<file path="src/rtl/kamacore_pkg.sv">
// Shared types and constants for the kamacore memory stage.
// Latency: n/a (declarations only).
// Backpressure: n/a.
package kamacore_pkg;

    localparam int          CPU_WIDTH      = 32;
    localparam int          REG_ADDR_WIDTH = 5;
    localparam logic [31:0] NOP_INSTR      = 32'h0000_0013;

    typedef enum logic [1:0] {
        IDLE = 2'd0,
        REQ  = 2'd1,
        RESP = 2'd2
    } mem_state_t;

    // Load funct3 encodings
    localparam logic [2:0] F3_LB  = 3'b000;
    localparam logic [2:0] F3_LH  = 3'b001;
    localparam logic [2:0] F3_LW  = 3'b010;
    localparam logic [2:0] F3_LBU = 3'b100;
    localparam logic [2:0] F3_LHU = 3'b101;

    // Store funct3 encodings
    localparam logic [2:0] F3_SB  = 3'b000;
    localparam logic [2:0] F3_SH  = 3'b001;
    localparam logic [2:0] F3_SW  = 3'b010;

    // Halfword accesses need a[0]==0, word accesses need a[1:0]==0
    function automatic logic addr_misaligned(input logic [2:0] funct3, input logic [1:0] lane);
        case (funct3[1:0])
            2'b01:   return lane[0];
            2'b10:   return |lane;
            default: return 1'b0;
        endcase
    endfunction

endpackage

</file>
<file path="src/rtl/kamacore_lsu_align.sv">
// Store byte-enable/lane replication and load byte/half extraction with extension.
// Latency: purely combinational.
// Backpressure: none; caller decides when results are used.
module kamacore_lsu_align
    import kamacore_pkg::*;
(
    input  logic [2:0]  st_funct3,
    input  logic [1:0]  st_lane,
    input  logic [31:0] st_data,
    output logic [3:0]  st_be,
    output logic [31:0] st_wdata,
    input  logic [2:0]  ld_funct3,
    input  logic [1:0]  ld_lane,
    input  logic [31:0] ld_rdata,
    output logic [31:0] ld_result
);

    logic [7:0]  ld_byte;
    logic [15:0] ld_half;

    // Store: narrow data is replicated across all lanes so the slave only needs the enables
    always_comb begin
        st_be    = 4'b1111;
        st_wdata = st_data;
        case (st_funct3)
            F3_SB: begin
                st_be    = 4'b0001 << st_lane;
                st_wdata = {4{st_data[7:0]}};
            end
            F3_SH: begin
                st_be    = st_lane[1] ? 4'b1100 : 4'b0011;
                st_wdata = {2{st_data[15:0]}};
            end
            default: begin
                st_be    = 4'b1111;
                st_wdata = st_data;
            end
        endcase
    end

    // Load: pick the addressed lane, then sign- or zero-extend by funct3
    always_comb begin
        case (ld_lane)
            2'd0:    ld_byte = ld_rdata[7:0];
            2'd1:    ld_byte = ld_rdata[15:8];
            2'd2:    ld_byte = ld_rdata[23:16];
            default: ld_byte = ld_rdata[31:24];
        endcase
        ld_half = ld_lane[1] ? ld_rdata[31:16] : ld_rdata[15:0];
        case (ld_funct3)
            F3_LB:   ld_result = {{24{ld_byte[7]}}, ld_byte};
            F3_LH:   ld_result = {{16{ld_half[15]}}, ld_half};
            F3_LBU:  ld_result = {24'd0, ld_byte};
            F3_LHU:  ld_result = {16'd0, ld_half};
            default: ld_result = ld_rdata;
        endcase
    end

endmodule

</file>
<file path="src/rtl/kamacore_stage_mem.sv">
// MEM pipeline stage: issues loads/stores on a req/gnt/rvalid bus and registers the MEM/WB word.
// Latency: non-mem ops 1 cycle; stores 1 cycle after gnt; loads 1 cycle after rvalid.
// Backpressure: ex_ready low whenever an access is in flight; WB side never stalls.
// Optional misaligned-access trap enabled by defining KAMACORE_MISALIGN_TRAP_EN.
module kamacore_stage_mem
    import kamacore_pkg::*;
#(
    parameter int CPU_WIDTH       = 32,
    parameter int DMEM_ADDR_WIDTH = 32
) (
    input  logic                       clk,
    input  logic                       rst,
    input  logic                       ex_valid,
    output logic                       ex_ready,
    input  logic [31:0]                ex_instr,
    input  logic [CPU_WIDTH-1:0]       ex_alu_result,
    input  logic [CPU_WIDTH-1:0]       ex_rs2_data,
    input  logic                       ex_rd_we,
    input  logic                       ex_mem_re,
    input  logic                       ex_mem_we,
    input  logic                       flush,
    output logic                       dmem_req,
    output logic                       dmem_we,
    output logic [DMEM_ADDR_WIDTH-1:0] dmem_addr,
    output logic [3:0]                 dmem_be,
    output logic [31:0]                dmem_wdata,
    input  logic                       dmem_gnt,
    input  logic                       dmem_rvalid,
    input  logic [31:0]                dmem_rdata,
    output logic                       wb_valid,
    output logic [31:0]                wb_instr,
    output logic                       wb_rd_we,
    output logic [CPU_WIDTH-1:0]       wb_end_result,
    output logic                       mem_misalign
);

    mem_state_t           state_q, state_d;
    logic [31:0]          instr_q, instr_d;
    logic [CPU_WIDTH-1:0] addr_q, addr_d;
    logic [3:0]           be_q, be_d;
    logic [31:0]          wdata_q, wdata_d;
    logic                 we_q, we_d;
    logic                 rd_we_q, rd_we_d;
    logic                 kill_q, kill_d;
    logic                 wb_valid_q, wb_valid_d;
    logic [31:0]          wb_instr_q, wb_instr_d;
    logic                 wb_rd_we_q, wb_rd_we_d;
    logic [CPU_WIDTH-1:0] wb_result_q, wb_result_d;

    logic                 is_load, is_store, is_mem, ex_misalign;
    logic [3:0]           st_be;
    logic [31:0]          st_wdata, ld_result;

    // re&we together is illegal and resolves to a load
    assign is_load  = ex_mem_re;
    assign is_store = ex_mem_we & ~ex_mem_re;
    assign is_mem   = is_load | is_store;

    kamacore_lsu_align u_align (
        .st_funct3 (ex_instr[14:12]),
        .st_lane   (ex_alu_result[1:0]),
        .st_data   (ex_rs2_data),
        .st_be     (st_be),
        .st_wdata  (st_wdata),
        .ld_funct3 (instr_q[14:12]),
        .ld_lane   (addr_q[1:0]),
        .ld_rdata  (dmem_rdata),
        .ld_result (ld_result)
    );

`ifdef KAMACORE_MISALIGN_TRAP_EN
    logic misalign_q;
    assign ex_misalign = is_mem & addr_misaligned(ex_instr[14:12], ex_alu_result[1:0]);
    // One-cycle trap pulse, coincident with the no-write WB word for the trapped op
    always_ff @(posedge clk) begin
        if (rst) misalign_q <= 1'b0;
        else     misalign_q <= (state_q == IDLE) && ex_valid && !flush && ex_misalign;
    end
    assign mem_misalign = misalign_q;
`else
    assign ex_misalign  = 1'b0;
    assign mem_misalign = 1'b0;
`endif

    // Next-state, request capture and WB word selection
    always_comb begin
        state_d     = state_q;
        instr_d     = instr_q;
        addr_d      = addr_q;
        be_d        = be_q;
        wdata_d     = wdata_q;
        we_d        = we_q;
        rd_we_d     = rd_we_q;
        kill_d      = kill_q;
        wb_valid_d  = 1'b0;
        wb_rd_we_d  = 1'b0;
        wb_instr_d  = wb_instr_q;
        wb_result_d = wb_result_q;
        case (state_q)
            IDLE: begin
                if (ex_valid && !flush) begin
                    if (ex_misalign) begin
                        wb_valid_d  = 1'b1;
                        wb_instr_d  = ex_instr;
                        wb_result_d = ex_alu_result;
                    end else if (is_mem) begin
                        state_d = REQ;
                        instr_d = ex_instr;
                        addr_d  = ex_alu_result;
                        be_d    = st_be;
                        wdata_d = st_wdata;
                        we_d    = is_store;
                        rd_we_d = ex_rd_we;
                        kill_d  = 1'b0;
                    end else begin
                        wb_valid_d  = 1'b1;
                        wb_instr_d  = ex_instr;
                        wb_result_d = ex_alu_result;
                        wb_rd_we_d  = ex_rd_we;
                    end
                end
            end
            REQ: begin
                if (dmem_gnt) begin
                    // A granted transaction always finishes on the bus; flush only suppresses WB
                    if (we_q) begin
                        state_d = IDLE;
                        if (!flush) begin
                            wb_valid_d  = 1'b1;
                            wb_instr_d  = instr_q;
                            wb_result_d = addr_q;
                        end
                    end else begin
                        state_d = RESP;
                        kill_d  = flush;
                    end
                end else if (flush) begin
                    state_d = IDLE;
                end
            end
            RESP: begin
                kill_d = kill_q | flush;
                if (dmem_rvalid) begin
                    state_d = IDLE;
                    if (!(kill_q || flush)) begin
                        wb_valid_d  = 1'b1;
                        wb_instr_d  = instr_q;
                        wb_result_d = ld_result;
                        wb_rd_we_d  = rd_we_q;
                    end
                end
            end
            default: state_d = IDLE;
        endcase
    end

    // State and MEM/WB registers; reset abandons any in-flight access
    always_ff @(posedge clk) begin
        if (rst) begin
            state_q     <= IDLE;
            instr_q     <= NOP_INSTR;
            addr_q      <= '0;
            be_q        <= '0;
            wdata_q     <= '0;
            we_q        <= 1'b0;
            rd_we_q     <= 1'b0;
            kill_q      <= 1'b0;
            wb_valid_q  <= 1'b0;
            wb_instr_q  <= NOP_INSTR;
            wb_rd_we_q  <= 1'b0;
            wb_result_q <= '0;
        end else begin
            state_q     <= state_d;
            instr_q     <= instr_d;
            addr_q      <= addr_d;
            be_q        <= be_d;
            wdata_q     <= wdata_d;
            we_q        <= we_d;
            rd_we_q     <= rd_we_d;
            kill_q      <= kill_d;
            wb_valid_q  <= wb_valid_d;
            wb_instr_q  <= wb_instr_d;
            wb_rd_we_q  <= wb_rd_we_d;
            wb_result_q <= wb_result_d;
        end
    end

    assign ex_ready      = (state_q == IDLE);
    assign dmem_req      = (state_q == REQ);
    assign dmem_we       = we_q;
    assign dmem_addr     = {addr_q[DMEM_ADDR_WIDTH-1:2], 2'b00};
    assign dmem_be       = be_q;
    assign dmem_wdata    = wdata_q;
    assign wb_valid      = wb_valid_q;
    assign wb_instr      = wb_instr_q;
    assign wb_rd_we      = wb_rd_we_q;
    assign wb_end_result = wb_result_q;

endmodule
</file>
<file path="config.mk">
export PLATFORM = asap7
export DESIGN_NAME = kamacore_stage_mem
export DESIGN_NICKNAME = d
export VERILOG_FILES = /design/src/rtl/kamacore_pkg.sv /design/src/rtl/kamacore_lsu_align.sv /design/src/rtl/kamacore_stage_mem.sv
export SDC_FILE = /design/constraint.sdc
export NUM_CORES = 1
export LEC_CHECK = 0
export ABC_AREA = 1
export BUFFER_PORTS_ARGS = -buffer_cell BUFx2_ASAP7_75t_R
export CELL_PAD_IN_SITES_DETAIL_PLACEMENT = 1
export CELL_PAD_IN_SITES_GLOBAL_PLACEMENT = 2
export CORE_ASPECT_RATIO = 1.4
export CORE_MARGIN = 1.5
export CORE_UTILIZATION = 34
export CORNER = BC
export CTS_CLUSTER_DIAMETER = 40
export CTS_CLUSTER_SIZE = 16
export DETAILED_ROUTE_END_ITERATION = 6
export HOLD_SLACK_MARGIN = 8.0
export PLACE_DENSITY = 0.9
export SLEW_MARGIN = 0
export SYNTH_ARGS = -nofsm -noshare
export SYNTH_HDL_FRONTEND = slang
export SYNTH_SLANG_ARGS = --single-unit
</file>
<file path="constraint.sdc">
# times in ps, capacitances in fF
create_clock -name clk -period 220 [get_ports clk]
set_input_delay 0 -clock clk [delete_from_list [all_inputs] [get_ports clk]]
set_output_delay 0 -clock clk [all_outputs]
set_load 2 [all_outputs]
</file>
---- After elaboration in Yosys (flattened, before gate mapping) ----
Cells that the tools add are included.
cells by class
  bitwise gates (word level) .............. 4
  equal/unequal tests ..................... 18
  multiplexer cells ....................... 47
  shift operators ......................... 1
  reduce and logical (&&, ||, !) cells .... 12
operators by type and width
  kind                   number
  $mux W32               14
  $pmux W32 S3           2
  $pmux W32 S4           1
  $pmux W32 S2           1
  $pmux W8 S3            1
  $mux W16               1
  $mux W1                15
  $mux W2                6
  $ne A2 B2 Y1 const B   5
  $ne A2 B1 Y1 const B   4
  $pmux W4 S2            1
  $reduce_and A8 Y1      1
  $eq A3 B1 Y1 const B   2
  $eq A3 B3 Y1 const B   2
  $logic_not A3 Y1       2
  $pmux W1 S3            2
  $pmux W2 S3            1
  $reduce_and A5 Y1      1
  $eq A2 B1 Y1 const B   2
  $eq A2 B2 Y1 const B   2
  $logic_not A2 Y1       2
  $mux W4                1
  $reduce_and A4 Y1      1
  $shl A1 B2 Y4 const A  1
  10 further kinds       11
storage, ports and cells
  bits in registers ....................... 171

---- Longest topological paths before layout ----
Gate-level depths: netlist (run 1).
  depth in word-level cells ............... 6
  gate-level depth with buffers ........... 10
  mapped depth without buffers ............ 7

---- Modules after synthesis ----
Synthesis (run 1) repeated with hierarchy kept, for this count alone.
second synthesis, totals
  cell total of the unflattened synthesis .. 1334
  area total of the unflattened synthesis .. 158.835 sq um
modules (own cells, without submodules)
  module              cells an instance  area each (sq um)  seq. area each (sq um)  times used
  kamacore_stage_mem  1092               134.763            49.864                  1
  kamacore_lsu_align  242                24.072             0.000                   1

---- Worst setup path after synthesis (run 1) ----
OpenSTA, ideal clock, no wires.
  kind .................................... register -> register
  from .................................... reg state_q[1]
  to ...................................... reg wb_instr_q[11], in the netlist wb_instr[11]
  arrival time ............................ 190.5 ps
  buffers on the path ..................... 2
  cell stages (with the launch flop) ...... 10
  slack ................................... 15.6 ps
  setup time .............................. 13.9 ps
  path through ............................ DFFHQNx1 INVx2 NOR2x1 NAND3x1 NAND3x2 INVx2 BUFx6f BUFx6f NAND2x1 AOI21x1
on the way
  longest elaborated chain between the ends .. 3
RTL lines
  what                                                  line                       RTL
  start: declaration                                    kamacore_stage_mem.sv:37   mem_state_t state_q, state_d;
  start signal: assignment                              kamacore_stage_mem.sv:173  state_q <= state_d;
  $eq A2 B2 Y1, or another cell as far along            kamacore_stage_mem.sv:99   case (state_q)
  $ne A2 B2 Y1 (no line), or another cell as far along  -
  $reduce_and A8 Y1 (no line)                           -
  end signal: assignment                                kamacore_stage_mem.sv:182  wb_instr_q <= wb_instr_d;
  end: declaration                                      kamacore_stage_mem.sv:46   logic [31:0] wb_instr_q, wb_instr_d;
Parallel ways exist; a longest one is shown, timed or not.
A chain may end at the register's enable or synchronous reset.

---- Final worst setup path (run 1) ----
  from .................................... reg state_q[1]
  to ...................................... reg wb_result_q[22], in the netlist wb_end_result[22]
on the way
  longest elaborated chain between the ends .. 3
RTL lines
  what                                                  line                       RTL
  $eq A2 B2 Y1, or another cell as far along            kamacore_stage_mem.sv:99
  $ne A2 B2 Y1 (no line), or another cell as far along  -
  $reduce_and A8 Y1 (no line)                           -
  end signal: assignment                                kamacore_stage_mem.sv:184  wb_result_q <= wb_result_d;
  end: declaration                                      kamacore_stage_mem.sv:48   logic [CPU_WIDTH-1:0] wb_result_q, wb_result_d;
Parallel ways exist; a longest one is shown, timed or not.

==> results of run 1 <==
logic make-up (layout without fill, tap and decap cells):
| kind of cell | count (synthesis) | count (layout) | synth area share, % |
|---|---|---|---|
| AO/OA/AOI/OAI | 475 | 475 | 36.3 |
| buffers and inverters | 312 | 1209 | 12.4 |
| AND/OR/NAND/NOR | 254 | 254 | 16.2 |
| flip-flops | 171 | 171 | 34.9 |
| XOR/XNOR | 2 | 2 | 0.224 |
| other | 1 | 3 | 0.0306 |
synthesized netlist by cell type (4+ instances only):
master and n:
AO22x1 22, BUFx6f 4, OA21x2 129, BUFx3 14
INVx2 5, AND4x1 6, AO21x1 97, OAI21x1 95
INVx1 188, AOI21x1 112, DFFHQNx1 171, BUFx2 99
NAND2x1 130, AOI221x1 4, AND2x2 19, NAND3x1 4
OAI22x1 12, AND3x1 8, NOR2x1 79
cell type report:
class | instances | area, sq um
clock buffers | 24 | 6.87
clock inverters | 7 | 1.40
fillers | 3238 | 193
inverters | 194 | 8.68
multi-input cells | 731 | 75.7
flip-flops and latches | 171 | 49.9
well taps | 178 | 5.19
tie cells | 3 | 0.131
repair buffers | 984 | 74.3
worst register-to-register path, stage delays in order (launching register included):
cell,delay [ps]
DFFHQNx2,50
BUFx3,21
NOR2x2,15
NAND3x2,13
NAND3x2,18
BUFx10,27
OAI21x1,51
AOI21x1,14
placed cells by master (no fill, tap or decap), types with 4 or more instances in the layout:
cell type / synthesis / final
NAND2x1: 130 / 129
OA21x2: 129 / 129
AND2x2: 19 / 19
AO21x1: 97 / 97
NOR2x2: 3 / 5
BUFx2: 99 / 920
DFFHQNx1: 171 / 169
BUFx16f: 0 / 16
BUFx3: 14 / 40
AND4x1: 6 / 6
BUFx6f: 4 / 20
AOI21x1: 112 / 112
AND3x1: 8 / 8
OAI21x1: 95 / 95
INVx1: 188 / 187
NOR2x1: 79 / 77
OAI22x1: 12 / 12
AO22x1: 22 / 22
AOI221x1: 4 / 4
BUFx12: 0 / 4
path summary, 6_finish.rpt:
kind                                          startpoint                             end  slack, ps
worst max-delay path             state_q[1]$_SDFFE_PP0P_  wb_end_result[22]$_SDFFE_PP0P_         -1
worst min-delay path                       dmem_rdata[3]   wb_end_result[3]$_SDFFE_PP0P_          8
worst max register to register   state_q[1]$_SDFFE_PP0P_  wb_end_result[22]$_SDFFE_PP0P_         -1
worst min register to register  wb_instr[1]$_SDFFE_PP1P_        wb_instr[1]$_SDFFE_PP1P_         37
metrics by stage:
stage / total power, mW / util (%) / worst slack (ps)
global placement: 2.00 / 39.7 / 11.4
global route: 3.85 / 53.5 / -1.28
floorplan: 1.82 / - / 15.6
finish: 3.77 / 53.5 / -1.28
CTS: 3.60 / 47.5 / 3.28
detailed placement: 2.00 / 39.7 / 8.26
layer usage:
layer  track usage, %  part of all wire [%]  wire [microns]
M2               20.9                    33            1910
M3               23.0                    54            3170
M4               3.93                   9.9             577
M5               2.38                   3.3             194
M6                  0                     0               0
M7                  0                     0               0
registers in the layout, indices dropped and copies added (netlist names):
register,count
wb_end_result,32
dmem_be,4
dmem_wdata,32
wb_rd_we,1
wb_valid,1
state_q,2
addr_q,32
instr_q,32
dmem_we,1
rd_we_q,1
wb_instr,32
kill_q,1
power by group through the flow:
| stage | registers [mW] | logic (mW) | clock network, mW |
|---|---|---|---|
| CTS | 1.30 | 0.802 | 1.50 |
| floorplan | 1.33 | 0.493 | 0 |
| global route | 1.30 | 1.01 | 1.53 |
| finish | 1.30 | 0.980 | 1.49 |
| global placement | 1.33 | 0.667 | 0 |
| detailed placement | 1.33 | 0.671 | 0 |
repair_timing:
action                                  CTS  global route
setup buffers                             0            12
hold buffers                            331           317
endpoints found under the setup margin    0            37
resized for setup                         0            15
hold endpoints to repair                171           123
==> results.toml, run 1 <==
[outcome]
status = "finished with violations"
violations = "negative setup slack"

[routing]
num_vias = 14900
dr.pass1.iters = 4
antenna_left = 0
drt_iter0_markers = 146
wl_per_cell_microns = 2.55
routed_wirelength_microns = 5850
drc = 0
viasPerCell = 6.50

[timing]
slew_viol_final = 0
timing.slew.headroom_pct = 20.1
finalCriticalPeriod_ps = 221
fin_worst_hold_slack_ps = 7.90
totalNegativeSetupSlack_ps = -1.43
fin_ws_ps = -1.28
hold_viol = 0
max_slew.worst_pin.slew_ps = 256
setup_viol = 2
period_share_pct = 101
fmax_mhz = 4520
finClkSkew_ps = 8.07

[worst_setup_path]
end_kind = "flip-flop"
critPathMaxStageDelay_ps = 50
crit_path_max_fanout = 39
path_buf_inv = 2
path_cells = "BUFx3, NOR2x2, NAND3x2, NAND3x2, BUFx10, OAI21x1, AOI21x1"
cp_num_cells = 7
crit_slowest_cell = "DFFHQNx2"
start_kind = "flip-flop"
cp.arrival_ps = 266
cp_data_required_time_ps = 265
worst-setup-path-type = "reg2reg"
crit_top_cell = "NAND3x2"
reg2regPathDepth = 7
path_delay_family = "flip-flops"

[placement]
placed_area_sq_um = 165
place.port_buffers = 271
place_hpwl_microns = 3210
gp_congestion = 0.552
place_inst = 1601

[synth]
ys_warn_count = 1
yosysTopAreaCell = "DFFHQNx1"
ys_types = 31
synthTopCellsByArea = "DFFHQNx1 (35%), OA21x2 (9.2%), AOI21x1 (9.1%), NAND2x1 (7.9%), OAI21x1 (7.7%)"
synth_ff_type = "DFFHQNx1"
syn_avg_cell_area_sq_um = 0.118
syn_inst = 1215
syn_area_sq_um = 143
ys_seq_area_share_pct = 34.9
synthArstFlopShare_pct = 0
synth-seq-cells = 171
yosysTopAreaCellShare_pct = 34.9

[power]
power.density_nw_per_um2 = 17000
combinationalPowerShare_pct = 26.0
seq_power_share_pct = 34.5
ir_drop_mv = 8.45
intPower_mw = 2.69
p_leak_nw = 141
p_clk_share_pct = 39.5
p_switching_mw = 1.08
swShare_pct = 28.8

[clock_tree]
clk_latency_ps = 64
cts_max_level = 4
clkTransAtPathRegs_ps = 12
cts_max_path_buffers = 2
cts_tree = "built"
cts-root-buf = "BUFx8"
numCtsBuffers = 17
cts.sinks = 171

[min_path]
hold_depth = 8
hold_class = "in2reg"

[floorplan]
rows = 89
io_pins = 275
die_w_microns = 20.3
coreArea_sq_um = 415
die_h_microns = 27.3
die-area_sq_um = 555
initial_core_util_pct = 34.5

[global_route]
grt_max_degree = 84
grt_usage_pct = 10.4
grt_pass1_wl_microns = 7170
grt_pass1_vias = 12799
grt_overflow = 0

[layout]
area_delta_synth_final_pct = 55.3
final_cells = 2292
diodes = 0
design_area_sq_um = 222
nets = 2239
drive_gt1_share_pct = 56.1

[job]
cap_violations = 0
(Power assumes the default switching activity.)
==> inputs of run 2 (changes only) <==
Settings changed: CORE_UTILIZATION 34 to 35, PLACE_DENSITY 0.9 to unset, PLACE_DENSITY_LB_ADDON set to 0.1, SYNTH_HIERARCHICAL set to 1, SYNTH_MINIMUM_KEEP_SIZE set to 0.
==> results.toml, run 2 <==
[outcome]
status = "completed"

[power]
power.density_nw_per_um2 = 16700
ir_drop_mv = 8.26
p_leak_nw = 156
fin_total_pwr_mw = 3.87

[worst_setup_path]
end_kind = "flip-flop"
start_kind = "flip-flop"
reg2regPathDepth = 8
cp.arrival_ps = 266
crit_path_max_fanout = 32
worst-setup-path-type = "reg2reg"
cp_data_required_time_ps = 267

[timing]
totalNegativeSetupSlack_ps = 0
max_slew.worst_pin.slew_ps = 237
rsz0062_at_grt = "yes"
setup_viol = 0
period_share_pct = 99.8
slew_viol_final = 0
fmax_mhz = 4560
timing.slew.headroom_pct = 26.0
fin_ws_ps = 0.486
finClkSkew_ps = 4.67
finalCriticalPeriod_ps = 220
hold_viol = 0

[floorplan]
io_pins = 275
initial_core_util_pct = 35.6
die-area_sq_um = 592
die_w_microns = 21.0
coreArea_sq_um = 447
die_h_microns = 28.2
rows = 92

[routing]
routedLengthm2_microns = 2030
wl_per_cell_microns = 2.34
wl_m3_microns = 2810
drc = 0
drt_iter0_markers = 201
routed_wirelength_microns = 5430
viasPerCell = 6.41
dr.pass1.iters = 4
num_vias = 14873
route.m4.wl_microns = 419
antenna_left = 0

[synth]
yosysTopAreaCellShare_pct = 31.4
syn_area_sq_um = 159
synthTopCellsByCount = "INVx1 (216), DFFHQNx1 (171), NAND2x1 (170), OA21x2 (159)"
ys_seq_area_share_pct = 31.4
syn_avg_cell_area_sq_um = 0.119
synthTopCellsByArea = "DFFHQNx1 (31%), OA21x2 (10%), NAND2x1 (9.4%), OAI21x1 (8.2%), NAND3x1 (8.1%)"
post-synth-top-count-cell = "INVx1"
yosysTopAreaCell = "DFFHQNx1"
synthArstFlopShare_pct = 0
synth_ff_type = "DFFHQNx1"
ys_warn_count = 33
ys_types = 30
synth-seq-cells = 171
syn_inst = 1334

[layout]
nets = 2262
layout_commonest_cell = "BUFx2"
post-route-util_pct = 51.9
final_cell_mix = "BUFx2 (840), INVx1 (212), DFFHQNx1 (170)"
area_delta_synth_final_pct = 46.0
diodes = 0
drive_gt1_share_pct = 54.1

[clock_tree]
cts.sinks = 171
clk_latency_ps = 61
cts-root-buf = "BUFx8"
numCtsBuffers = 17
cts_tree = "built"
cts_max_level = 4
cts_max_path_buffers = 2
clkTransAtPathRegs_ps = 10

[placement]
gp_congestion = 0.556
place_hpwl_microns = 3550
place.port_buffers = 271
pre_cts_slack_ps = 7.15

[global_route]
grt_overflow = 0
grt_max_degree = 66
grt_pass1_wl_microns = 7570
grt_usage_pct = 10.2
grt_pass1_vias = 13451

[min_path]
hold_depth = 7
hold_class = "in2reg"

[job]
cap_violations = 0
## run 2: changes by cell type after synthesis, sizes merged, moves of 30 or more
cell | before | now
NAND3 | 5 | 82
NOR2 | 82 | 14
AO21 | 97 | 52
AOI22 | 0 | 41
NAND2 | 132 | 172
INV | 194 | 224
OA21 | 129 | 159
## run 2: worst paths after layout
path                            start                            end  slack [ps]
min reg2reg  instr_q[21]$_SDFFE_PP0P_       instr_q[21]$_SDFFE_PP0P_          36
min                          ex_valid            kill_q$_SDFFE_PP0P_           9
max           state_q[0]$_SDFFE_PP0P_  wb_end_result[1]$_SDFFE_PP0P_         0.5
max reg2reg   state_q[0]$_SDFFE_PP0P_  wb_end_result[1]$_SDFFE_PP0P_         0.5
## run 2: power breakdown
| group | internal [mW] | switching [mW] |
|---|---|---|
| combinational | 0.505 | 0.524 |
| clock | 0.984 | 0.568 |
| sequential | 1.26 | 0.0247 |
## run 2: critical path: stages, from the launching register on
cell and delay, ps:
DFFHQNx2 52, BUFx3 19, XOR2x2 21, INVx1 9, BUFx6f 18, NAND2x1 14
NAND2x1 16, OAI21x1 11, AOI21x1 9
## run 2: per-stage QoR
stage	std cells	area, sq um	hold WS [ps]
2_1_floorplan	1336	159	5.57
4_1_cts	2090	214	-35.5
5_1_grt	2322	232	7.77
6_report	2322	232	8.77
3_5_place_dp	1708	180	18.4
3_3_place_gp	1708	180	18.3
## run 2: metal layers
layer	share of wire, %	track usage (%)	vias up
M1	-	-	5860
M2	37	22.0	8226
M3	52	21.3	636
M4	7.7	3.43	151
M5	3.2	3.07	0
M6	0	0	0
M7	0	0	-
## run 2: logic make-up after synthesis
group,count (synthesis),share of synthesized area [%]
XOR/XNOR,2,0.202
flip-flops,171,31.4
AO/OA/AOI/OAI,474,33.3
buffers and inverters,364,13.2
AND/OR/NAND/NOR,322,21.9
other,1,0.0275
## run 2: cell type report
type | count | area (sq um)
inverter | 224 | 10.1
clock inverter | 8 | 0.758
clock buffer | 24 | 7.32
timing repair buffer | 910 | 69.6
multi-input combinational | 798 | 88.7
sequential | 171 | 49.9
tap | 184 | 5.37
tie | 3 | 0.131
fill | 3434 | 215
## run 2: what timing repair did
| item | 4_1_cts | 5_1_grt |
|---|---|---|
| pin swaps | 0 | 5 |
| resized for setup | 1 | 18 |
| endpoints found under the setup margin | 1 | 82 |
| hold buffers | 350 | 220 |
| hold endpoints to repair | 171 | 102 |
| setup buffers | 0 | 12 |
==> inputs of run 3 (changes only) <==
Settings changed: ABC_AREA 1 to unset, CORE_MARGIN 1.5 to 1, CORE_UTILIZATION 35 to 34.
==> results.toml, run 3 <==
[floorplan]
initial_core_util_pct = 34.5
die_w_microns = 19.8
rows = 91
io_pins = 275
coreArea_sq_um = 437
die-area_sq_um = 533
die_h_microns = 26.9

[min_path]
hold_class = "in2reg"
hp-start = "ex_rs2_data[19]"
hold_depth = 6
min_to = "dmem_wdata[19]$_SDFFE_PP0P_"

[clock_tree]
clk_latency_ps = 63
numCtsBuffers = 17
clkTransAtPathRegs_ps = 12
cts.sinks = 171
cts_max_level = 4
cts_max_path_buffers = 2
cts-root-buf = "BUFx8"
cts_tree = "built"

[synth]
ys_types = 38
synthArstFlopShare_pct = 0
yosysTopAreaCellShare_pct = 33.1
yosysTopAreaCell = "DFFHQNx1"
syn_area_sq_um = 151
ys_warn_count = 33
ys_seq_area_share_pct = 33.1
synth_ff_type = "DFFHQNx1"
synthTopCellsByArea = "DFFHQNx1 (33%), OA211x2 (14%), NAND2x1 (6.7%), AO21x1 (6.2%), BUFx2 (6.0%)"
synth-seq-cells = 171
post-synth-top-count-cell = "OA211x2"
synthTopCellsByCount = "OA211x2 (179), DFFHQNx1 (171), INVx1 (156), BUFx2 (125), NAND2x1 (115)"
syn_avg_cell_area_sq_um = 0.117
syn_inst = 1286

[timing]
period_share_pct = 98.8
fmax_mhz = 4600
setup_viol = 0
slew_viol_final = 0
finalCriticalPeriod_ps = 217
hold_viol = 0
max_slew.worst_pin.slew_ps = 127
rsz0062_at_grt = "yes"
totalNegativeSetupSlack_ps = 0
finClkSkew_ps = 6.48
timing.slew.headroom_pct = 60.2

[worst_setup_path]
reg2reg_from = "addr_q[1]$_SDFFE_PP0P_"
cp.arrival_ps = 274
cp_data_required_time_ps = 277
crit_path_max_fanout = 8
reg2regPathDepth = 8
worst-setup-path-type = "reg2reg"
reg2reg_to = "wb_end_result[12]$_SDFFE_PP0P_"
end_kind = "flip-flop"
start_kind = "flip-flop"
r2r_setup_slack_ps = 3

[outcome]
status = "completed"

[routing]
routedLengthm2_microns = 2090
route.m4.wl_microns = 404
num_vias = 14991
dr.pass1.iters = 4
viasPerCell = 6.89
drt_iter0_markers = 267
routed_wirelength_microns = 5470
drc = 0
wl_per_cell_microns = 2.52
wl_m3_microns = 2840
antenna_left = 0

[global_route]
grt_usage_pct = 11.6
grt_max_degree = 67
grt_pass1_wl_microns = 7740
grt_overflow = 0
grt_pass1_vias = 13773

[placement]
place.port_buffers = 271
place_hpwl_microns = 3410
placed_area_sq_um = 170
gp_congestion = 0.548
place_inst = 1634

[layout]
multi_input_area_sq_um = 81.0
layout_commonest_cell = "BUFx2"
diodes = 0
nets = 2118
post-route-util_pct = 49.7
final_cell_mix = "BUFx2 (766), OA211x2 (179), DFFHQNx1 (168)"
design_area_sq_um = 217
drive_gt1_share_pct = 61.0
seq_area_sq_um = 49.9
area_delta_synth_final_pct = 44.0
nFillCells = 3258
final_cells = 2176

[job]
cap_violations = 0

[power]
fin_total_pwr_mw = 3.85
power.density_nw_per_um2 = 17700
ir_drop_mv = 8.60
p_leak_nw = 150
==> run 3: cell types whose count changed in the layout (fill, tap and decap cells not counted), moves of 50 or more <==
cell / change
INVx1: -61
NAND3x1: -80
OA21x2: -153
OAI21x1: -76
AOI21x1: -102
AO21x1: +55
BUFx2: -74
AND2x2: +69
NAND2x1: -50
OA211x2: +179
==> run 3: kinds of logic after synthesis <==
group                     after synthesis  synth area share [%]
and+or+nand+nor                       416                  25.4
AOI/OAI and AO/OA                     375                  27.7
buffers and inverters                 322                  13.6
DFF                                   171                  33.1
xor gates and xnor gates                1                 0.106
other                                   1                0.0290
==> run 3: area by class of cell <==
class / instances / area share (%)
clock buffer: 21 / 3.10
clock inverter: 11 / 1.06
inverter: 160 / 3.30
multi-input combinational: 793 / 37.3
sequential: 171 / 23.0
tap: 182 / 2.45
tie: 3 / 0.0605
timing repair buffer: 834 / 29.7
timing repair inverter: 1 / 0.0269
==> run 3: where the power goes <==
part / switching (mW) / leakage [nW] / internal, mW
Sequential: 0.0438 / 27.8 / 1.27
Combinational: 0.432 / 114 / 0.557
Clock: 0.618 / 7.91 / 0.933
Total: 1.09 / 150 / 2.76
==> run 3: worst max-delay path: stages (launching register included) <==
cell and delay (ps):
DFFHQNx2 48, INVx3 13, AND2x2 18, AO211x2 20, OA211x2 36, AO221x1 26, AO21x1 15, AO21x1 14
OA211x2 22
==> run 3: worst max-delay path by stage <==
stage,start,depth (start not counted),endpoint,slack [ps]
floorplan,instr_q[12]$_SDFFE_PP0P_,9,wb_end_result[2]$_SDFFE_PP0P_,0.2
CTS,addr_q[1]$_SDFFE_PP0P_,8,wb_end_result[12]$_SDFFE_PP0P_,0.6
detailed placement,addr_q[0]$_SDFFE_PP0P_,8,wb_end_result[19]$_SDFFE_PP0P_,-11
global route,addr_q[0]$_SDFFE_PP0P_,8,wb_end_result[11]$_SDFFE_PP0P_,-3
global placement,addr_q[0]$_SDFFE_PP0P_,8,wb_end_result[19]$_SDFFE_PP0P_,-11
finish,addr_q[1]$_SDFFE_PP0P_,8,wb_end_result[12]$_SDFFE_PP0P_,3
==> run 3: through the flow <==
| stage | hold WS [ps] | setup slack (ps) |
|---|---|---|
| after floorplan | 5.76 | 0.210 |
| after global placement | 21.9 | -10.5 |
| after detailed placement | 21.8 | -10.5 |
| after CTS | -29.9 | 0.623 |
| after global routing | 8.07 | -2.74 |
| final | 8.67 | 2.71 |
==> run 3: what timing repair did <==
item                       CTS  global route
gates resized for setup      1            18
hold endpoints to repair   171            95
pin swaps                    0             4
hold buffers               336           159
setup buffers                0            11
setup endpoints to repair   27            44
cloned                       1             3
==> run 3: layer usage <==
metal / GRT usage (%) / vias to the layer above / share of wire [%]
M1: - / 5804 / -
M2: 25.1 / 8274 / 38
M3: 24.9 / 780 / 52
M4: 3.13 / 133 / 7.4
M5: 2.93 / 0 / 2.6
M6: 0 / 0 / 0
M7: 0 / - / 0
